Note: the PDK is modified. The flow below ran on ASAP7 with modified .lib files, in which the cells' delays, pin capacitances and power were randomly rescaled. The results are therefore not those of the original ASAP7. The other PDK files (.lef, .gds, wire RC) are unchanged.

[src/rtl/alu_srcb_pkg.sv]
// Shared types and helpers for the ALU operand-B selector.
package alu_srcb_pkg;

    // Immediate extension modes.
    typedef enum logic [1:0] {
        EXT_SIGN     = 2'd0,
        EXT_ZERO     = 2'd1,
        EXT_SIGN_SL2 = 2'd2,
        EXT_UPPER    = 2'd3
    } ext_mode_t;

    // Widest operand the extension helper can produce.
    localparam int EXT_MAX_W = 64;

    // Extend an imm_w-bit immediate to width bits (both <= EXT_MAX_W).
    // The result is returned right-aligned in EXT_MAX_W bits, with bits at and
    // above width cleared; callers keep the low width bits.
    function automatic logic [EXT_MAX_W-1:0] extend_imm(
        input logic [EXT_MAX_W-1:0] imm,
        input ext_mode_t            mode,
        input int                   imm_w,
        input int                   width
    );
        logic        [EXT_MAX_W-1:0] lo_mask;
        logic        [EXT_MAX_W-1:0] w_mask;
        logic        [EXT_MAX_W-1:0] imm_z;
        logic signed [EXT_MAX_W-1:0] imm_sx;
        logic        [EXT_MAX_W-1:0] res;
        lo_mask = (64'd1 << imm_w) - 64'd1;
        w_mask  = (width >= EXT_MAX_W) ? '1 : ((64'd1 << width) - 64'd1);
        imm_z   = imm & lo_mask;
        // Park the immediate at the top, then arithmetic-shift back down.
        imm_sx  = $signed(imm_z << (EXT_MAX_W - imm_w)) >>> (EXT_MAX_W - imm_w);
        case (mode)
            EXT_SIGN:     res = $unsigned(imm_sx);
            EXT_ZERO:     res = imm_z;
            EXT_SIGN_SL2: res = $unsigned(imm_sx <<< 2);
            EXT_UPPER:    res = imm_z << (width - imm_w);
            default:      res = '0;
        endcase
        return res & w_mask;
    endfunction

endpackage

[src/rtl/alu_srcb_sel_pipe_skid.sv]
// Two-register valid/ready skid buffer: R drives the output, S catches the
// one operand that arrives while R is stalled. in_ready is pure state.
module srcb_skid_buffer
    import alu_srcb_pkg::*;
#(
    parameter int WIDTH = 32
) (
    input  logic             clk,
    input  logic             reset_n,
    input  logic             in_valid,
    output logic             in_ready,
    input  logic [WIDTH-1:0] in_data,
    output logic             out_valid,
    input  logic             out_ready,
    output logic [WIDTH-1:0] out_data
);

    logic [WIDTH-1:0] r_data_p1;
    logic             r_vld_p1;
    logic [WIDTH-1:0] s_data_p1;
    logic             s_vld_p1;
    logic             accept;
    logic             consume;

    assign accept    = in_valid && in_ready;
    assign consume   = r_vld_p1 && out_ready;
    assign in_ready  = !s_vld_p1;
    assign out_valid = r_vld_p1;
    assign out_data  = r_data_p1;

    // Move operands through R and S; S only fills when R is stalled, and an
    // accept never coincides with a full S because in_ready is then low.
    always_ff @(posedge clk or negedge reset_n) begin
        if (!reset_n) begin
            r_data_p1 <= '0;
            r_vld_p1  <= 1'b0;
            s_data_p1 <= '0;
            s_vld_p1  <= 1'b0;
        end else if (accept && (!r_vld_p1 || consume)) begin
            r_data_p1 <= in_data;
            r_vld_p1  <= 1'b1;
        end else if (accept) begin
            s_data_p1 <= in_data;
            s_vld_p1  <= 1'b1;
        end else if (consume && s_vld_p1) begin
            r_data_p1 <= s_data_p1;
            s_vld_p1  <= 1'b0;
        end else if (consume) begin
            r_vld_p1  <= 1'b0;
        end
    end

endmodule

[src/rtl/alu_srcb_sel_pipe.sv]
// Registered ALU operand-B selector: channel / extended immediate / constant
// increment, behind a skid-buffered valid/ready output, with a sticky flag
// for illegal select codes.
module alu_srcb_sel_pipe
    import alu_srcb_pkg::*;
#(
    parameter int WIDTH     = 32,
    parameter int NUM_IN    = 4,
    parameter int IMM_W     = 16,
    parameter int SEL_W     = 4,
    parameter int CONST_INC = 4
) (
    input  logic                    clk,
    input  logic                    reset_n,
    input  logic                    in_valid,
    output logic                    in_ready,
    input  logic [SEL_W-1:0]        sel,
    input  logic [1:0]              ext_mode,
    input  logic [NUM_IN*WIDTH-1:0] data_in,
    input  logic [IMM_W-1:0]        imm,
    output logic                    out_valid,
    input  logic                    out_ready,
    output logic [WIDTH-1:0]        out_data,
    output logic                    sel_err,
    input  logic                    clear_err
);

    localparam int SEL_IMM = NUM_IN;
    localparam int SEL_INC = NUM_IN + 1;

    logic [WIDTH-1:0] ext_val_p0;
    logic [WIDTH-1:0] operand_p0;
    logic             sel_legal_p0;
    logic             accept;

    assign accept = in_valid && in_ready;

    // Extend the raw immediate according to the requested mode.
    always_comb begin
        ext_val_p0 = WIDTH'(extend_imm(EXT_MAX_W'(imm), ext_mode_t'(ext_mode),
                                       IMM_W, WIDTH));
    end

    // Decode the select into an operand; unknown codes give 0 and are illegal.
    always_comb begin
        operand_p0   = '0;
        sel_legal_p0 = 1'b0;
        for (int k = 0; k < NUM_IN; k++) begin
            if (sel == SEL_W'(k)) begin
                operand_p0   = data_in[k*WIDTH +: WIDTH];
                sel_legal_p0 = 1'b1;
            end
        end
        if (sel == SEL_W'(SEL_IMM)) begin
            operand_p0   = ext_val_p0;
            sel_legal_p0 = 1'b1;
        end else if (sel == SEL_W'(SEL_INC)) begin
            operand_p0   = WIDTH'(CONST_INC);
            sel_legal_p0 = 1'b1;
        end
    end

    // Sticky illegal-select flag; a new error wins over a same-cycle clear.
    always_ff @(posedge clk or negedge reset_n) begin
        if (!reset_n) begin
            sel_err <= 1'b0;
        end else if (accept && !sel_legal_p0) begin
            sel_err <= 1'b1;
        end else if (clear_err) begin
            sel_err <= 1'b0;
        end
    end

    // ---- stage boundary: selected operand registered into the skid buffer
    srcb_skid_buffer #(
        .WIDTH(WIDTH)
    ) u_skid (
        .clk      (clk),
        .reset_n  (reset_n),
        .in_valid (in_valid),
        .in_ready (in_ready),
        .in_data  (operand_p0),
        .out_valid(out_valid),
        .out_ready(out_ready),
        .out_data (out_data)
    );

endmodule

[config.mk]
export PLATFORM = asap7
export DESIGN_NAME = alu_srcb_sel_pipe
export DESIGN_NICKNAME = d
export VERILOG_FILES = /design/src/rtl/alu_srcb_pkg.sv /design/src/rtl/alu_srcb_sel_pipe_skid.sv /design/src/rtl/alu_srcb_sel_pipe.sv
export SDC_FILE = /design/constraint.sdc
export NUM_CORES = 1
export LEC_CHECK = 0
export BUFFER_PORTS_ARGS = -buffer_cell BUFx2_ASAP7_75t_R
export CORE_ASPECT_RATIO = 1.2
export CORE_UTILIZATION = 36
export CORNER = TC
export DETAILED_ROUTE_END_ITERATION = 8
export GPL_TIMING_DRIVEN = 0
export PLACE_DENSITY = 0.71
export SYNTH_ARGS = -nofsm -noshare
export SYNTH_HDL_FRONTEND = slang
export SYNTH_HIERARCHICAL = 1
export SYNTH_MINIMUM_KEEP_SIZE = 0
export SYNTH_SLANG_ARGS = --single-unit
export TC_NLDM_LIB_FILES = /design/modified/asap7sc7p5t_AO_RVT_TT_nldm_211120.lib /design/modified/asap7sc7p5t_INVBUF_RVT_TT_nldm_220122.lib /design/modified/asap7sc7p5t_OA_RVT_TT_nldm_211120.lib /design/modified/asap7sc7p5t_SIMPLE_RVT_TT_nldm_211120.lib /design/modified/asap7sc7p5t_SEQ_RVT_TT_nldm_220123.lib
[constraint.sdc]
# times in ps, capacitances in fF
create_clock -name clk -period 210 [get_ports clk]
set_input_delay 10.5 -clock clk [delete_from_list [all_inputs] [get_ports clk]]
set_output_delay 10.5 -clock clk [all_outputs]
set_load 1 [all_outputs]
[asap7_excerpts/config.mk]
# Excerpt of asap7/config.mk
# The design's config.mk overrides what is set with ?=.
export DONT_USE_CELLS          = *x1p*_ASAP7* *xp*_ASAP7*
export DONT_USE_CELLS          += SDF* ICG*
export MIN_ROUTING_LAYER       ?= M2
export MIN_CLK_ROUTING_LAYER   ?= M4
export MAX_ROUTING_LAYER       ?= M7
[asap7_excerpts/tech.lef]
# Excerpt of asap7/lef/asap7_tech_1x_201209.lef
LAYER M2
  TYPE ROUTING ;
  DIRECTION HORIZONTAL ;
  WIDTH 0.018 ;
  PITCH 0.045 0.036 ;
END M2
LAYER M3
  TYPE ROUTING ;
  DIRECTION VERTICAL ;
  PITCH 0.036 ;
  WIDTH 0.018 ;
END M3
LAYER M4
  TYPE ROUTING ;
  DIRECTION HORIZONTAL ;
  PITCH 0.048 ;
  WIDTH 0.024 ;
END M4
LAYER M5
  TYPE ROUTING ;
  DIRECTION VERTICAL ;
  PITCH 0.048 ;
  WIDTH 0.024 ;
END M5
LAYER M6
  TYPE ROUTING ;
  DIRECTION HORIZONTAL ;
  PITCH 0.064 ;
  WIDTH 0.032 ;
END M6
LAYER M7
  TYPE ROUTING ;
  DIRECTION VERTICAL ;
  PITCH 0.064 ;
  WIDTH 0.032 ;
  TYPE ROUTING ;
  DIRECTION VERTICAL ;
END M7
# Excerpt of asap7/lef/asap7sc7p5t_28_R_1x_220121a.lef
SITE asap7sc7p5t
  CLASS CORE ;
  SIZE 0.054 BY 0.270 ;
END asap7sc7p5t
[asap7_excerpts/setRC.tcl]
# Excerpt of asap7/setRC.tcl
# kohm/um and fF/um, for estimates until the routed wires are extracted.
set_layer_rc -layer M2 -resistance 4.62311E-02 -capacitance 1.84542E-01
set_layer_rc -layer M3 -resistance 3.63251E-02 -capacitance 1.53955E-01
set_layer_rc -layer M4 -resistance 2.03083E-02 -capacitance 1.89434E-01
set_layer_rc -layer M5 -resistance 1.93005E-02 -capacitance 1.71593E-01
set_layer_rc -layer M6 -resistance 1.18619E-02 -capacitance 1.76146E-01
set_layer_rc -layer M7 -resistance 1.25311E-02 -capacitance 1.47030E-01
set_wire_rc -signal -resistance 3.23151E-02 -capacitance 1.73323E-01
set_wire_rc -clock -resistance 5.13971E-02 -capacitance 1.44549E-01
[asap7_excerpts/modified/cells.lib]
/* modified .lib (not the original values) */
/* Excerpt of the modified library that the flow read. Cells: for some kinds of gate, the type with
   the most instances after synthesis (run 1). It also covers part of the worst setup path after
   layout (run 1). Some of that path's arcs have their delay table, with only the index points near
   the path's slews and loads. Of an arc's conditions, only those that set its delay on the path are
   kept. Further tables are examples, with their first few index points only. All files have the
   units and conditions of the first. Everything else is left out. */
/* /design/modified/asap7sc7p5t_AO_RVT_TT_nldm_211120.lib (modified) */
library (asap7sc7p5t_AO_RVT_TT_nldm_211120) {
  delay_model : table_lookup;
  capacitive_load_unit (1,ff);
  leakage_power_unit : "1pW";
  time_unit : "1ps";
  voltage_unit : "1V";
  nom_voltage : 0.7;
  lu_table_template (delay_template_7x7_x1) {
    variable_1 : input_net_transition;
    variable_2 : total_output_net_capacitance;
  }
  power_lut_template (power_template_7x7_x1) {
    variable_1 : input_transition_time;
    variable_2 : total_output_net_capacitance;
  }
  cell (AO222x2_ASAP7_75t_R) {
    area : 0.17496;
    leakage_power () {
      value : 326.107;
    }
    pin (Y) {
      direction : output;
      function : "(A1 * A2) + (B1 * B2) + (C1 * C2)";
      internal_power () {
        related_pin : "C2";
        when : "(!A1 * !A2 * !B1 * !B2 * C1)";
        rise_power (power_template_7x7_x1) {
          index_1 ("5, 10, 20");
          index_2 ("1.44, 2.88");
          values ( \
            "0.139719, 0.145762", \
            "0.137981, 0.143745", \
            "0.131048, 0.135204" \
          );
        }
      }
    }
    pin (A1) {
      direction : input;
      capacitance : 0.537;
    }
    pin (A2) {
      direction : input;
      capacitance : 0.504373;
    }
    pin (B1) {
      direction : input;
      capacitance : 0.53351;
    }
    pin (B2) {
      direction : input;
      capacitance : 0.489065;
    }
    pin (C1) {
      direction : input;
      capacitance : 0.577361;
    }
    pin (C2) {
      direction : input;
      capacitance : 0.534871;
    }
  }
  cell (AOI21x1_ASAP7_75t_R) {
    area : 0.11664;
    pin (Y) {
      direction : output;
      function : "(!A1 * !B) + (!A2 * !B)";
      timing () {
        related_pin : "B";
        timing_sense : negative_unate;
        timing_type : combinational;
        when : "(A1 * !A2)";
        cell_rise (delay_template_7x7_x1) {
          index_1 ("10, 20");
          index_2 ("0.36, 0.72");
          values ( \
            "5.97673, 6.81738", \
            "7.58472, 8.63075" \
          );
        }
      }
    }
    pin (A1) {
      direction : input;
      capacitance : 1.09027;
    }
    pin (A2) {
      direction : input;
      capacitance : 0.944023;
    }
    pin (B) {
      direction : input;
      capacitance : 1.11168;
    }
  }
}
/* /design/modified/asap7sc7p5t_INVBUF_RVT_TT_nldm_220122.lib (modified) */
library (asap7sc7p5t_INVBUF_RVT_TT_nldm_211120) {
  lu_table_template (delay_template_7x7_x1) {
    variable_1 : input_net_transition;
    variable_2 : total_output_net_capacitance;
  }
  cell (BUFx12f_ASAP7_75t_R) {
    area : 0.26244;
    pin (Y) {
      direction : output;
      function : "A";
      timing () {
        related_pin : "A";
        timing_sense : positive_unate;
        timing_type : combinational;
        cell_fall (delay_template_7x7_x1) {
          index_1 ("10, 20, 40");
          index_2 ("11.52, 23.04");
          values ( \
            "14.5467, 17.3562", \
            "17.0263, 19.8163", \
            "21.3177, 24.1848" \
          );
        }
      }
    }
    pin (A) {
      direction : input;
      capacitance : 1.73373;
    }
  }
  cell (BUFx2_ASAP7_75t_R) {
    area : 0.0729;
    leakage_power () {
      value : 309.687;
    }
    pin (Y) {
      direction : output;
      function : "A";
    }
    pin (A) {
      direction : input;
      capacitance : 0.395366;
    }
  }
  cell (BUFx6f_ASAP7_75t_R) {
    area : 0.1458;
    pin (Y) {
      direction : output;
      function : "A";
      timing () {
        related_pin : "A";
        timing_sense : positive_unate;
        timing_type : combinational;
        cell_fall (delay_template_7x7_x1) {
          index_1 ("10, 20, 40");
          index_2 ("2.88, 5.76, 11.52");
          values ( \
            "12.5569, 14.1547, 16.8296", \
            "15.0949, 16.67, 19.3452", \
            "19.3643, 21.0176, 23.7857" \
          );
        }
      }
    }
    pin (A) {
      direction : input;
      capacitance : 0.890124;
    }
  }
  cell (INVx1_ASAP7_75t_R) {
    area : 0.04374;
    leakage_power () {
      value : 64.9717;
    }
    pin (Y) {
      direction : output;
      function : "!A";
      timing () {
        related_pin : "A";
        timing_sense : negative_unate;
        timing_type : combinational;
        cell_rise (delay_template_7x7_x1) {
          index_1 ("5, 10, 20");
          index_2 ("0.72, 1.44, 2.88");
          values ( \
            "3.868, 5.5111, 8.72228", \
            "4.87164, 6.5049, 9.69522", \
            "6.49219, 8.55042, 11.8522" \
          );
        }
      }
    }
    pin (A) {
      direction : input;
      capacitance : 0.508341;
    }
  }
}
/* /design/modified/asap7sc7p5t_OA_RVT_TT_nldm_211120.lib (modified) */
library (asap7sc7p5t_OA_RVT_TT_nldm_211120) {
  lu_table_template (delay_template_7x7_x1) {
    variable_1 : input_net_transition;
    variable_2 : total_output_net_capacitance;
  }
  power_lut_template (power_template_7x7_x1) {
    variable_1 : input_transition_time;
    variable_2 : total_output_net_capacitance;
  }
  cell (OA211x2_ASAP7_75t_R) {
    area : 0.11664;
    leakage_power () {
      value : 207.564;
    }
    pin (Y) {
      direction : output;
      function : "(A1 * B * C) + (A2 * B * C)";
      timing () {
        related_pin : "A2";
        timing_sense : positive_unate;
        timing_type : combinational;
        cell_fall (delay_template_7x7_x1) {
          index_1 ("5, 10, 20");
          index_2 ("1.44, 2.88, 5.76");
          values ( \
            "28.402, 31.9754, 37.6975", \
            "29.5983, 33.161, 38.8716", \
            "32.2142, 35.7729, 41.4908" \
          );
        }
      }
      timing () {
        related_pin : "C";
        timing_sense : positive_unate;
        timing_type : combinational;
        when : "(A1 * A2 * B)";
        cell_fall (delay_template_7x7_x1) {
          index_1 ("5, 10");
          index_2 ("1.44, 2.88, 5.76");
          values ( \
            "33.3052, 36.9546, 42.7641", \
            "34.7831, 38.4538, 44.2499" \
          );
        }
      }
      internal_power () {
        related_pin : "C";
        when : "(!A1 * A2 * B)";
        rise_power (power_template_7x7_x1) {
          index_1 ("5, 10, 20");
          index_2 ("1.44, 2.88, 5.76");
          values ( \
            "0.167855, 0.173368, 0.180413", \
            "0.166097, 0.171735, 0.179263", \
            "0.164845, 0.17005, 0.177126" \
          );
        }
      }
    }
    pin (A1) {
      direction : input;
      capacitance : 0.444164;
    }
    pin (A2) {
      direction : input;
      capacitance : 0.470386;
    }
    pin (B) {
      direction : input;
      capacitance : 0.358369;
    }
    pin (C) {
      direction : input;
      capacitance : 0.368053;
    }
  }
}
/* /design/modified/asap7sc7p5t_SIMPLE_RVT_TT_nldm_211120.lib (modified) */
library (asap7sc7p5t_SIMPLE_RVT_TT_nldm_211120) {
  lu_table_template (delay_template_7x7_x1) {
    variable_1 : input_net_transition;
    variable_2 : total_output_net_capacitance;
  }
  cell (AND3x1_ASAP7_75t_R) {
    area : 0.08748;
    leakage_power () {
      value : 189.429;
    }
    pin (Y) {
      direction : output;
      function : "(A * B * C)";
      timing () {
        related_pin : "A";
        timing_sense : positive_unate;
        timing_type : combinational;
        cell_rise (delay_template_7x7_x1) {
          index_1 ("5, 10, 20");
          index_2 ("0.72, 1.44");
          values ( \
            "21.6842, 25.4287", \
            "22.967, 26.7584", \
            "25.8044, 29.4869" \
          );
        }
      }
    }
    pin (A) {
      direction : input;
      capacitance : 0.412828;
    }
    pin (B) {
      direction : input;
      capacitance : 0.387111;
    }
    pin (C) {
      direction : input;
      capacitance : 0.386603;
    }
  }
  cell (NAND2x1_ASAP7_75t_R) {
    area : 0.08748;
    leakage_power () {
      value : 209.842;
    }
    pin (Y) {
      direction : output;
      function : "(!A) + (!B)";
      timing () {
        related_pin : "A";
        timing_sense : negative_unate;
        timing_type : combinational;
        cell_rise (delay_template_7x7_x1) {
          index_1 ("5, 10, 20");
          index_2 ("0.72, 1.44");
          values ( \
            "7.67905, 9.87256", \
            "8.94845, 11.214", \
            "11.6555, 13.8783" \
          );
        }
      }
    }
    pin (A) {
      direction : input;
      capacitance : 0.802048;
    }
    pin (B) {
      direction : input;
      capacitance : 0.802168;
    }
  }
  cell (NOR2x1_ASAP7_75t_R) {
    area : 0.08748;
    leakage_power () {
      value : 173.973;
    }
    pin (Y) {
      direction : output;
      function : "(!A * !B)";
      timing () {
        related_pin : "A";
        timing_sense : negative_unate;
        timing_type : combinational;
        cell_rise (delay_template_7x7_x1) {
          index_1 ("5, 10");
          index_2 ("0.72, 1.44, 2.88");
          values ( \
            "7.78677, 10.1407, 14.778", \
            "9.04829, 11.4208, 16.0822" \
          );
        }
      }
    }
    pin (A) {
      direction : input;
      capacitance : 1.0314;
    }
    pin (B) {
      direction : input;
      capacitance : 1.0477;
    }
  }
  cell (OR3x1_ASAP7_75t_R) {
    area : 0.08748;
    leakage_power () {
      value : 116.568;
    }
    pin (Y) {
      direction : output;
      function : "(A) + (B) + (C)";
      timing () {
        related_pin : "A";
        timing_sense : positive_unate;
        timing_type : combinational;
        cell_rise (delay_template_7x7_x1) {
          index_1 ("5, 10, 20");
          index_2 ("0.72, 1.44");
          values ( \
            "8.7811, 10.8009", \
            "9.88706, 11.903", \
            "11.7846, 13.8054" \
          );
        }
      }
    }
    pin (A) {
      direction : input;
      capacitance : 0.573764;
    }
    pin (B) {
      direction : input;
      capacitance : 0.53647;
    }
    pin (C) {
      direction : input;
      capacitance : 0.536748;
    }
  }
  cell (TIEHIx1_ASAP7_75t_R) {
    area : 0.04374;
    leakage_power () {
      value : 1.56076;
    }
    pin (H) {
      direction : output;
      function : "1";
    }
  }
}
/* /design/modified/asap7sc7p5t_SEQ_RVT_TT_nldm_220123.lib (modified) */
library (asap7sc7p5t_SEQ_RVT_TT_nldm_220123) {
  lu_table_template (delay_template_7x7) {
    variable_1 : input_net_transition;
    variable_2 : total_output_net_capacitance;
  }
  power_lut_template (passive_power_template_7x1) {
    variable_1 : input_transition_time;
  }
  cell (DFFASRHQNx1_ASAP7_75t_R) {
    area : 0.37908;
    leakage_power () {
      value : 623.279;
    }
    pin (QN) {
      direction : output;
      function : "IQN";
      timing () {
        related_pin : "CLK";
        timing_sense : non_unate;
        timing_type : rising_edge;
        cell_fall (delay_template_7x7) {
          index_1 ("5, 10, 20");
          index_2 ("1.44, 2.88");
          values ( \
            "34.8798, 40.3297", \
            "35.9147, 41.3672", \
            "37.9301, 43.3837" \
          );
        }
      }
    }
    pin (CLK) {
      direction : input;
      capacitance : 0.388835;
      internal_power () {
        when : "(!D * !RESETN * !SETN * !QN)";
        rise_power (passive_power_template_7x1) {
          index_1 ("5, 10");
          values ( \
            "0.229632, 0.227133" \
          );
        }
      }
    }
    pin (D) {
      direction : input;
      capacitance : 0.47181;
    }
    pin (RESETN) {
      direction : input;
      capacitance : 0.621424;
    }
    pin (SETN) {
      direction : input;
      capacitance : 0.906738;
    }
    ff (IQN,IQNN) {
      clear : "!SETN";
      clocked_on : "CLK";
      next_state : "!D";
      preset : "!RESETN";
    }
  }
}
(results with the modified .lib)
=== Cells and area after synthesis (run 1), for the excerpt's cell types ===
{| class="wikitable"
|+ Instances and area
! library cell !! number !! area (um^2)
|-
| DFFASRHQNx1 || 67 || 25.398
|-
| INVx1 || 43 || 1.881
|-
| AO222x2 || 42 || 7.348
|-
| AND3x1 || 34 || 2.974
|-
| OA211x2 || 33 || 3.849
|-
| NAND2x1 || 33 || 2.887
|-
| NOR2x1 || 33 || 2.887
|-
| AOI21x1 || 32 || 3.732
|-
| OR3x1 || 17 || 1.487
|-
| BUFx2 || 17 || 1.239
|-
| BUFx6f || 10 || 1.458
|-
| BUFx12f || 4 || 1.050
|-
| TIEHIx1 || 2 || 0.087
|-
| other types (16) || 109 || 10.673
|-
| all cells || 476 || 66.951
|}

=== Cell delays on the worst setup path of the routed design (run 1) ===
Loads are pin plus wire capacitance. Wire resistance can move a delay away from a plain table lookup.

* Path kind: register to register
* Launch clock arrival: 41.2 ps

{| class="wikitable"
|+ Arcs
! library cell !! timing arc !! transitions !! input wire delay (ps) !! input slew (ps) !! load capacitance (fF) !! cell delay (ps) !! arrival at the output (ps)
|-
| DFFASRHQNx1 || CLK->QN || rise->fall || 0.0 || 15.3 || 2.24 || 39.9 || 81.1
|-
| BUFx6f || A->Y || fall->fall || 0.2 || 20.6 || 4.32 || 15.8 || 97.1
|-
| OA211x2 || C->Y || fall->fall || 0.4 || 7.4 || 1.86 || 35.0 || 132.5
|-
| BUFx12f || A->Y || fall->fall || 0.2 || 15.3 || 13.31 || 15.0 || 147.7
|-
| BUFx6f || A->Y || fall->fall || 2.5 || 12.9 || 7.90 || 15.3 || 165.5
|-
| OA211x2 || A2->Y || fall->fall || 1.2 || 11.2 || 1.39 || 29.8 || 196.5
|-
| AOI21x1 || B->Y || fall->rise || 0.1 || 13.6 || 0.66 || 7.3 || 203.9
|}

* Arrival time: 204.0 ps
* Required time: 239.4 ps
* Slack: 35.4 ps

(results with the modified .lib)
==> out/results.tsv, run 1 <==
stage	metric	value	unit
setup_path	critPathMaxStageDelay	40	ps
clock_tree	h-tree-depth	3	
yosys	avgSynthCellArea	0.141	µm²
floorplan	io-pin-count	190	
cells_and_area	nets	908	
yosys	synthTopCellsByArea	DFFASRHQNx1 38%, AO222x2 11%, OA211x2 5.7%	
detailed_routing	vias	5998	
power	power.density	20100	nW/µm²
cells_and_area	post-route-util	0.483	
detailed_routing	vias_per_cell	6.91	
setup_path	worstSetupStartpointType	flop	
yosys	ys_warn_count	33	
clock_tree	worstSkewPairLatency	41	ps
clock_tree	clockBufferDepth	2	
worst_hold_path	min_delay_path_depth	4	
yosys	ys_ff_latch	67	
timing	finalMaxSlewViolations	0	
setup_path	cp.required	239	ps
global_routing	grt_overflow_total	0	
clock_tree	cts_num_sinks	67	
detailed_routing	m3_length	944	µm
floorplan	floorplan.initialDensity	0.363	
cells_and_area	areaGrowthSynthToFinish	33.2	%
timing	fin_crit_sh	0.831	
power	total_power	0.00179	W
timing	min_period	175	ps
timing	rsz0062_at_grt	no	
yosys	netlist.area_leader.share	0.379	
timing	setup_viol	0	
setup_path	critPathArrivalTime	204	ps
global_routing	grt_max_degree	68	
setup_path	cp_cell_sequence	BUFx6f -> OA211x2 -> BUFx12f -> BUFx6f -> OA211x2 -> AOI21x1	
setup_path	cp_max_fo	10	
setup_path	critical_path_depth	6	
job	maxCapViolations	0	
yosys	ys_types	29	
setup_path	worstRegToRegCells	6	
cells_and_area	final_cell_mix	219 x BUFx2, 67 x DFFASRHQNx1, 67 x TIEHIx1, 43 x INVx1, 42 x AO222x2	
detailed_routing	wl_per_cell	2.31	µm
clock_tree	numCtsBuffers	9	
detailed_routing	dr_wl_m4	247	µm
cells_and_area	diodes	0	
floorplan	num_rows	55	
clock_tree	cts_resized	0	
timing	final.setup.tns	0	ps
placed_design	place.gp.congestion	0.603	
detailed_routing	drc	0	
timing	worstMarginPinSlew	195	ps
placed_design	post-place-cells	839	
timing	relSlewSlack	0.392	
yosys	syn_area	67.0	µm²
setup_path	cp-end-kind	flop	
timing	fin_skew	2.73	ps
clock_tree	cts_tree	built	
setup_path	crit_slowest_cell	DFFASRHQNx1	
detailed_routing	routed_wirelength	2.01	mm
global_routing	first_global_vias	5693	
global_routing	grt.total_usage	0.0982	
clock_tree	root_buffer	BUFx4	
yosys	synth_top_area_cell	DFFASRHQNx1	
clock_tree	clkSlewWorstSetupHoldPaths	15	ps
floorplan	dieHeight	16.9	µm
timing	max_freq	5.73	GHz
timing	hold_viol	0	
detailed_routing	antenna_left	0	
floorplan	dieArea	245	µm²
setup_path	path_buf_inv	3	
detailed_routing	wl_m2	677	µm
placed_design	hpwl	1.64	mm
floorplan	dieWidth	14.4	µm
floorplan	coreArea	184	µm²
global_routing	grt_pass1_wl	2.98	mm
power	irDropWorstVdd	4.75	mV
power	power.leakage	134	nW
cells_and_area	final_common_cell	BUFx2	
detailed_routing	drt_iter0_drc	176	
outcome	status	finished, final reports clean	
setup_path	path_class	flop to flop	
setup_path	crit_family	compound AO/OA/AOI/OAI gates	
cells_and_area	drive_gt1_frac	0.501	
detailed_routing	first_pass_iters	4	
placed_design	io_buffers	188	
worst_hold_path	hold_class	primary input to flop	
yosys	seq_area_frac_synth	0.379	
cells_and_area	layoutNonFillerInstCount	868	
yosys	syn_inst	476	
==> cells in the mapped netlist <==
library cell and count:
OR2x2 12, OR3x1 17, OR2x4 1, BUFx2 17, OA21x2 18, BUFx4f 1, AND4x1 2, AO221x1 5
NOR2x2 2, BUFx12f 4, AO222x2 42, NAND2x1 33, AOI21x1 32, AO32x1 3, OA211x2 33, AOI211x1 1
NOR2x1 33, AND3x1 34, AND5x1 1, TIEHIx1 2, INVx1 43, AO22x1 1, BUFx3 12, AND2x4 2
DFFASRHQNx1 67, AND2x2 8, BUFx6f 10, AND3x2 1, AO21x1 39
==> area by class of cell <==
cell class                      instances  area (µm²)
Clock inverter                          4       0.292
Tap cell                              110        3.21
Buffer                                 44        4.91
Tie cell                               67        2.93
Clock buffer                           12        1.22
Multi-Input combinational cell        320        34.7
Sequential cell                        67        25.4
Fill cell                            1021        95.3
Timing Repair Buffer                  201        14.7
Inverter                               43        1.88
==> worst register-to-register path: stages, from the launching register on <==
cell	delay, ps
DFFASRHQNx1	40
BUFx6f	16
OA211x2	35
BUFx12f	15
BUFx6f	18
OA211x2	31
AOI21x1	7
==> flip-flops by register name (all words and copies together), names as in the netlist <==
| register | cells |
|---|---|
| u_skid/out_data | 32 |
| sel_err | 1 |
| u_skid/s_vld_p1 | 1 |
| u_skid/out_valid | 1 |
| u_skid/s_data_p1 | 32 |
==> stage by stage <==
stage | setup slack, ps | hold WS (ps) | area [µm²]
floorplan | 41.5 | -2.20 | 69.8
global placement | 10.3 | 25.8 | 86.7
detailed placement | 9.56 | 25.9 | 86.7
CTS | 37.3 | 3.10 | 89.2
global route | 30.8 | 4.54 | 89.2
finish | 35.4 | 3.96 | 89.2
==> final timing paths <==
check | start | end | slack [ps]
worst min register to register | u_skid/out_data[19] | u_skid/out_data[19] | 32
worst max-delay path | u_skid/s_vld_p1 | u_skid/out_data[3] | 35
worst max register to register | u_skid/s_vld_p1 | u_skid/out_data[3] | 35
worst min-delay path | sel[2] | u_skid/s_data_p1[16] | 4
max in group asynchronous | reset_n | u_skid/s_data_p1[24] | 160
min in group asynchronous | reset_n | u_skid/out_data[11] | 15
==> routing by layer <==
| layer | track usage | share of wire |
|---|---|---|
| M2 | 0.207 | 0.34 |
| M3 | 0.194 | 0.47 |
| M4 | 0.0428 | 0.12 |
| M5 | 0.0403 | 0.068 |
| M6 | 0 | 0 |
| M7 | 0 | 0 |
==> power by group <==
group          total, W  switching, W  internal (W)
clock network  0.000213      0.000121     0.0000918
logic          0.000897      0.000428      0.000468
registers      0.000681      0.000132      0.000549
==> cells by family (layout without fill, tap and decap cells) <==
family                 Yosys count  count (layout)  share of synthesized area
AO/OA/AOI/OAI                  174             174                      0.322
buffers and inverters           87             304                      0.101
flip-flops                      67              67                      0.379
other                            2              67                    0.00131
AND/OR/NAND/NOR                146             146                      0.196
==> repair_timing <==
action	CTS	global route
hold buffers	13	0
setup buffers	0	0
endpoints found under the hold margin	6	0
Note: power is estimated with default switching activity, not from simulation.
==> inputs of run 2 (changes only) <==
Settings changed: ABC_AREA from default to 1, PLACE_DENSITY 0.71 to 0.69.
Clock period 210 ps to 170 ps, I/O delays scaled along.
(results with the modified .lib)
==> run 2 against run 1 <==
First-iteration DRC count shrank 54%. Critical endpoint is now u_skid/out_data[13]. Clock-buffer cell count shrank 1. Critical path type unchanged. Clock power grew 20%. Via count grew 15%. Non-clock buffer count grew 74. Sequential power grew 18%.
==> out/results.tsv, run 2 <==
stage	metric	value	unit
outcome	status	finished, final reports clean	
global_routing	grt_util_m2	0.195	
power	power.leakage	171	nW
detailed_routing	vias	6896	
floorplan	num_rows	62	
yosys	synth_flop_cell	DFFASRHQNx1	
floorplan	coreArea	234	µm²
clock_tree	cts_tree	built	
floorplan	dieHeight	18.9	µm
yosys	synthTopCellsByCount	113 x INVx1, 68 x AOI21x1, 68 x NOR2x1	
yosys	synth_compound_area_frac	0.264	
placed_design	io_buffers	187	
timing	max_freq	6.35	GHz
cells_and_area	final_cell_mix	292 x BUFx2, 113 x INVx1, 68 x NOR2x1, 68 x AOI21x1	
yosys	ys_ff_latch	67	
yosys	syn_inst	667	
detailed_routing	vias_per_cell	6.02	
detailed_routing	drt_iter0_drc	81	
timing	finalMaxSlewViolations	0	
yosys	seq_area_frac_synth	0.298	
timing	fin_crit_sh	0.927	
setup_path	regToRegSetupSlack	12	ps
detailed_routing	first_pass_iters	3	
floorplan	dieArea	303	µm²
timing	worstMarginPinSlew	209	ps
cells_and_area	post-route-util	0.483	
clock_tree	clkSlewWorstSetupHoldPaths	15	ps
setup_path	cp-end-kind	flop	
setup_path	critPathArrivalTime	187	ps
yosys	synthArstFlopShare	1.00	
cells_and_area	layout.area.seq	25.4	µm²
setup_path	crit_slowest_cell	DFFASRHQNx1	
timing	setup_viol	0	
clock_tree	clockBufferDepth	2	
timing	fin_skew	2.87	ps
yosys	avgSynthCellArea	0.128	µm²
floorplan	io-pin-count	190	
clock_tree	cts_num_sinks	67	
worst_hold_path	min_delay_path_depth	5	
timing	final.setup.tns	0	ps
yosys	synthTopCellsByArea	DFFASRHQNx1 30%, NAND3x1 11%, AOI21x1 9.3%	
detailed_routing	routed_wirelength	2.29	mm
cells_and_area	nFillCells	1334	
clock_tree	post_cts.repair.setup_buffers	0	
timing	whs	1.64	ps
power	power.density	21200	nW/µm²
placed_design	hpwl	1.87	mm
setup_path	cp_cell_sequence	NAND2x2 -> INVx1 -> NAND2x2 -> BUFx4f -> NOR2x1 -> OAI21x1	
clock_tree	root_buffer	BUFx4	
cells_and_area	drive_gt1_frac	0.373	
timing	min_period	158	ps
setup_path	worstRegToRegCells	6	
yosys	ys_types	27	
setup_path	cp_max_fo	10	
yosys	yosysMostFrequentCell	INVx1	
floorplan	dieWidth	16.0	µm
worst_hold_path	hold_class	primary input to flop	
yosys	synth-xor-area-share	0	
detailed_routing	drc	0	
cells_and_area	final_common_cell	BUFx2	
cells_and_area	nets	1171	
cells_and_area	multiInputGateArea	49.6	µm²
yosys	synth-simple-area-share	0.319	
timing	hold_viol	0	
job	maxCapViolations	0	
cells_and_area	areaGrowthSynthToFinish	32.6	%
cells_and_area	diodes	0	
setup_path	critPathMaxStageDelay	45	ps
yosys	ys_warn_count	33	
global_routing	busiest_layer	M2	
clock_tree	h-tree-depth	3	
clock_tree	numCtsBuffers	9	
global_routing	m4_usage	0.0388	
global_routing	grt_overflow_total	0	
yosys	syn_area	85.2	µm²
setup_path	path_class	flop to flop	
detailed_routing	antenna_left	0	
detailed_routing	wl_per_cell	2.00	µm
global_routing	grt.total_usage	0.0934	
power	total_power	0.00239	W
floorplan	floorplan.initialDensity	0.364	
yosys	synthAdderAreaFrac	0	
yosys	synth_top_area_cell	DFFASRHQNx1	
yosys	synth_comb_area_leader	simple AND/OR/NAND/NOR gates	
placed_design	place.gp.congestion	0.565	
clock_tree	cts_resized	0	
global_routing	grt_pass1_wl	3.56	mm
clock_tree	hold_buffers	85	
timing	rsz0062_at_grt	no	
setup_path	worstSetupStartpointType	flop	
setup_path	cp_common_cell	NAND2x2	
setup_path	cp.required	199	ps
power	irDropWorstVdd	6.94	mV
yosys	netlist.area_leader.share	0.298	
timing	relSlewSlack	0.347	
global_routing	grt_max_degree	68	
clock_tree	worstSkewPairLatency	41	ps
global_routing	first_global_vias	7018	
global_routing	grt_use_m3	0.189	
-- run 2: final cells by class --
class	instances	share of cell area
Inverter	122	0.0486
Clock inverter	5	0.00297
Tie cell	67	0.0259
Sequential cell	67	0.225
Clock buffer	11	0.00980
Tap cell	124	0.0320
Multi-Input combinational cell	430	0.439
Buffer	46	0.0408
Timing Repair Buffer	273	0.176
-- run 2: logic make-up after synthesis --
| family | after synthesis |
|---|---|
| buf+inv | 168 |
| flops | 67 |
| simple gates | 237 |
| other cells | 2 |
| compound gates | 193 |
-- run 2: power by group --
part | switching (W) | internal [W] | total (W) | leakage [nW]
clock | 0.000150 | 0.000105 | 0.000255 | 3.33
combinational | 0.000759 | 0.000576 | 0.00134 | 144
sequential | 0.000119 | 0.000684 | 0.000803 | 23.9
total | 0.00103 | 0.00137 | 0.00239 | 171
-- run 2: layer usage --
layer  part of all wire  routed length [µm]  vias up
M1                    -                   -     2795
M2                 0.35                 802     3582
M3                 0.49                1120      408
M4                 0.10                 239      109
M5                0.054                 123        2
M6                    0                   0        0
M7                    0                   0        -
-- run 2: per-stage QoR --
step	cells	worst slack (ps)	area, µm²
2_1_floorplan	732	28.3	88.1
3_3_place_gp	1043	14.9	105
3_5_place_dp	1043	13.4	105
4_1_cts	1144	12.7	113
5_1_grt	1145	4.82	113
6_report	1145	12.4	113
-- run 2: worst paths after layout --
path,from,endpoint
max,u_skid/s_vld_p1,u_skid/out_data[13]
min,data_in[72],u_skid/out_data[8]
max reg2reg,u_skid/s_vld_p1,u_skid/out_data[13]
min reg2reg,u_skid/out_data[4],u_skid/out_data[4]
max in group asynchronous,reset_n,u_skid/s_data_p1[11]
min in group asynchronous,reset_n,u_skid/out_data[20]
-- run 2: worst max-delay path, delay by kind of cell, from the launching register on --
| kind | cells | cell delay, ps |
|---|---|---|
| buffers and inverters | 2 | 34 |
| and+or+nand+nor | 3 | 50 |
| AOI/OAI and AO/OA | 1 | 11 |
| DFF | 1 | 45 |
==> inputs of run 3 (changes only) <==
Settings changed: CELL_PAD_IN_SITES_DETAIL_PLACEMENT from default to 1, CELL_PAD_IN_SITES_GLOBAL_PLACEMENT from default to 2, CORE_UTILIZATION 36 to 34, PLACE_DENSITY 0.69 to 0.92.
(results with the modified .lib)
==> run 3 against run 2 <==
Total power about the same. Worst setup slack worse by 2.1 ps. Combinational power about the same. Die area up 5.2%. Hold slack better by 0.098 ps. Largest power group unchanged.
==> out/results.tsv, run 3 (synthesized netlist as in run 2, its figures left out) <==
stage	metric	value	unit
clock_tree	root_buffer	BUFx4	
cells_and_area	nFillCells	1739	
timing	fin_skew	2.54	ps
setup_path	cp_common_cell	NAND2x2	
power	internal-power	0.00136	W
setup_path	cp-end-kind	flop	
setup_path	cp_max_fo	10	
timing	final.setup.tns	0	ps
floorplan	io-pin-count	190	
clock_tree	h-tree-depth	3	
setup_path	cp.required	200	ps
detailed_routing	routed_wirelength	2.48	mm
setup_path	path_class	flop to flop	
power	power.density	21200	nW/µm²
job	maxCapViolations	0	
setup_path	regToRegSetupSlack	10	ps
power	p_sw_frac	0.432	
detailed_routing	vias_per_cell	6.24	
placed_design	io_buffers	187	
power	p_comb_frac	0.558	
floorplan	dieWidth	16.5	µm
timing	setup_viol	0	
global_routing	grt_overflow_total	0	
timing	rsz0062_at_grt	no	
detailed_routing	drc	0	
setup_path	path_buf_inv	2	
power	irDropWorstVdd	7.42	mV
floorplan	coreArea	245	µm²
setup_path	crit_family	simple AND/OR/NAND/NOR gates	
clock_tree	clockBufferDepth	2	
setup_path	worstRegToRegCells	6	
timing	max_freq	6.26	GHz
power	power.leakage	171	nW
cells_and_area	nets	1169	
outcome	status	finished, final reports clean	
detailed_routing	wl_per_cell	2.17	µm
global_routing	grt.total_usage	0.0965	
clock_tree	cts_resized	0	
setup_path	timing.rr.start	u_skid/s_vld_p1	
placed_design	place.gp.congestion	0.553	
detailed_routing	first_pass_iters	4	
global_routing	first_global_vias	7138	
setup_path	worstReg2RegEnd	u_skid/out_data[18]	
power	switching_power	0.00103	W
timing	min_period	160	ps
clock_tree	cts_tree	built	
placed_design	placed_area	105	µm²
clock_tree	numCtsBuffers	9	
cells_and_area	areaGrowthSynthToFinish	32.5	%
cells_and_area	drive_gt1_frac	0.372	
clock_tree	clkSlewWorstSetupHoldPaths	15	ps
placed_design	hpwl	2.03	mm
timing	hold_viol	0	
cells_and_area	diodes	0	
setup_path	critPathMaxStageDelay	46	ps
clock_tree	post_cts.repair.setup_buffers	0	
power	pwr-share-seq	0.336	
timing	finalMaxSlewViolations	0	
floorplan	floorplan.initialDensity	0.348	
setup_path	crit_slowest_cell	DFFASRHQNx1	
worst_hold_path	hold_class	primary input to flop	
cells_and_area	final_cell_mix	291 x BUFx2, 113 x INVx1, 68 x NOR2x1, 68 x AOI21x1	
worst_hold_path	hold_end	u_skid/out_data[9]	
cells_and_area	stdcell_area	113	µm²
detailed_routing	drt_iter0_drc	109	
setup_path	cp_cell_sequence	NAND2x2 -> INVx1 -> NAND2x2 -> BUFx4f -> NOR2x1 -> OAI21x1	
timing	worstMarginPinSlew	210	ps
floorplan	dieArea	318	µm²
cells_and_area	final_common_cell	BUFx2	
placed_design	post-place-cells	1045	
timing	fin_crit_sh	0.939	
floorplan	dieHeight	19.3	µm
setup_path	critical_path_depth	6	
setup_path	critPathArrivalTime	190	ps
timing	relSlewSlack	0.343	
worst_hold_path	min_from	data_in[73]	
power	total_power	0.00239	W
worst_hold_path	min_delay_path_depth	5	
cells_and_area	layoutNonFillerInstCount	1145	
global_routing	grt_max_degree	68	
power	clkPwrFrac	0.106	
floorplan	num_rows	63	
setup_path	worstSetupStartpointType	flop	
detailed_routing	antenna_left	0	
detailed_routing	vias	7146	
global_routing	grt_pass1_wl	3.82	mm
clock_tree	worstSkewPairLatency	42	ps
clock_tree	cts_num_sinks	67	
-- run 3: cell count changes in the layout (fill, tap and decap cells not counted), sizes merged --
cell,before,now
BUF,330,328
-- run 3: what timing repair did --
item / in CTS / in global routing
hold buffers: 83 / 1
endpoints found under the hold margin: 56 / 1
endpoints found under the setup margin: 0 / 0
-- run 3: metrics by stage --
step	hold WS, ps	util	setup WS, ps
after floorplan	-4.20	-	28.3
after global placement	23.7	0.430	12.9
after detailed placement	23.7	0.430	12.7
after CTS	0.335	0.460	11.6
after global routing	0.808	0.460	5.00
final	1.73	0.460	10.3
-- run 3: worst max-delay path by stage --
stage	start	to	slack, ps
after floorplan	u_skid/s_vld_p1	u_skid/out_data[10]	28
after global placement	u_skid/s_vld_p1	u_skid/out_data[15]	13
after detailed placement	sel[3]	u_skid/out_data[27]	13
after CTS	u_skid/s_vld_p1	u_skid/out_data[18]	12
after global routing	u_skid/s_vld_p1	u_skid/out_data[21]	5
final	u_skid/s_vld_p1	u_skid/out_data[18]	10
-- run 3: power by group through the flow --
stage	clock network, W	registers (W)	logic, W
floorplan	0	0.000797	0.00100
global placement	0	0.000809	0.00130
detailed placement	0	0.000813	0.00132
CTS	0.000256	0.000806	0.00135
global route	0.000270	0.000818	0.00142
finish	0.000253	0.000805	0.00134
-- run 3: cell type report --
type	instances	area, µm²	share of cell area
repair buffers	271	19.8	0.175
flip-flops and latches	67	25.4	0.225
clock inverters	5	0.350	0.00310
plain buffers	46	4.61	0.0408
clock buffers	11	1.06	0.00943
well taps	126	3.67	0.0325
inverters	122	5.50	0.0487
tie cells	67	2.93	0.0260
multi-input cells	430	49.6	0.440
-- run 3: worst reg2reg max path, stage by stage, from the launching register on --
cell and delay, ps:
DFFASRHQNx1 46, NAND2x2 20, INVx1 11, NAND2x2 19, BUFx4f 24, NOR2x1 17, OAI21x1 11
-- run 3: layer usage --
metal	wire, µm	global-route usage	vias up
M3	1260	0.207	378
M5	107	0.0298	0
M4	269	0.0442	104
M6	0	0	0
M2	845	0.189	3873
M7	0	0	-
M1	-	-	2791
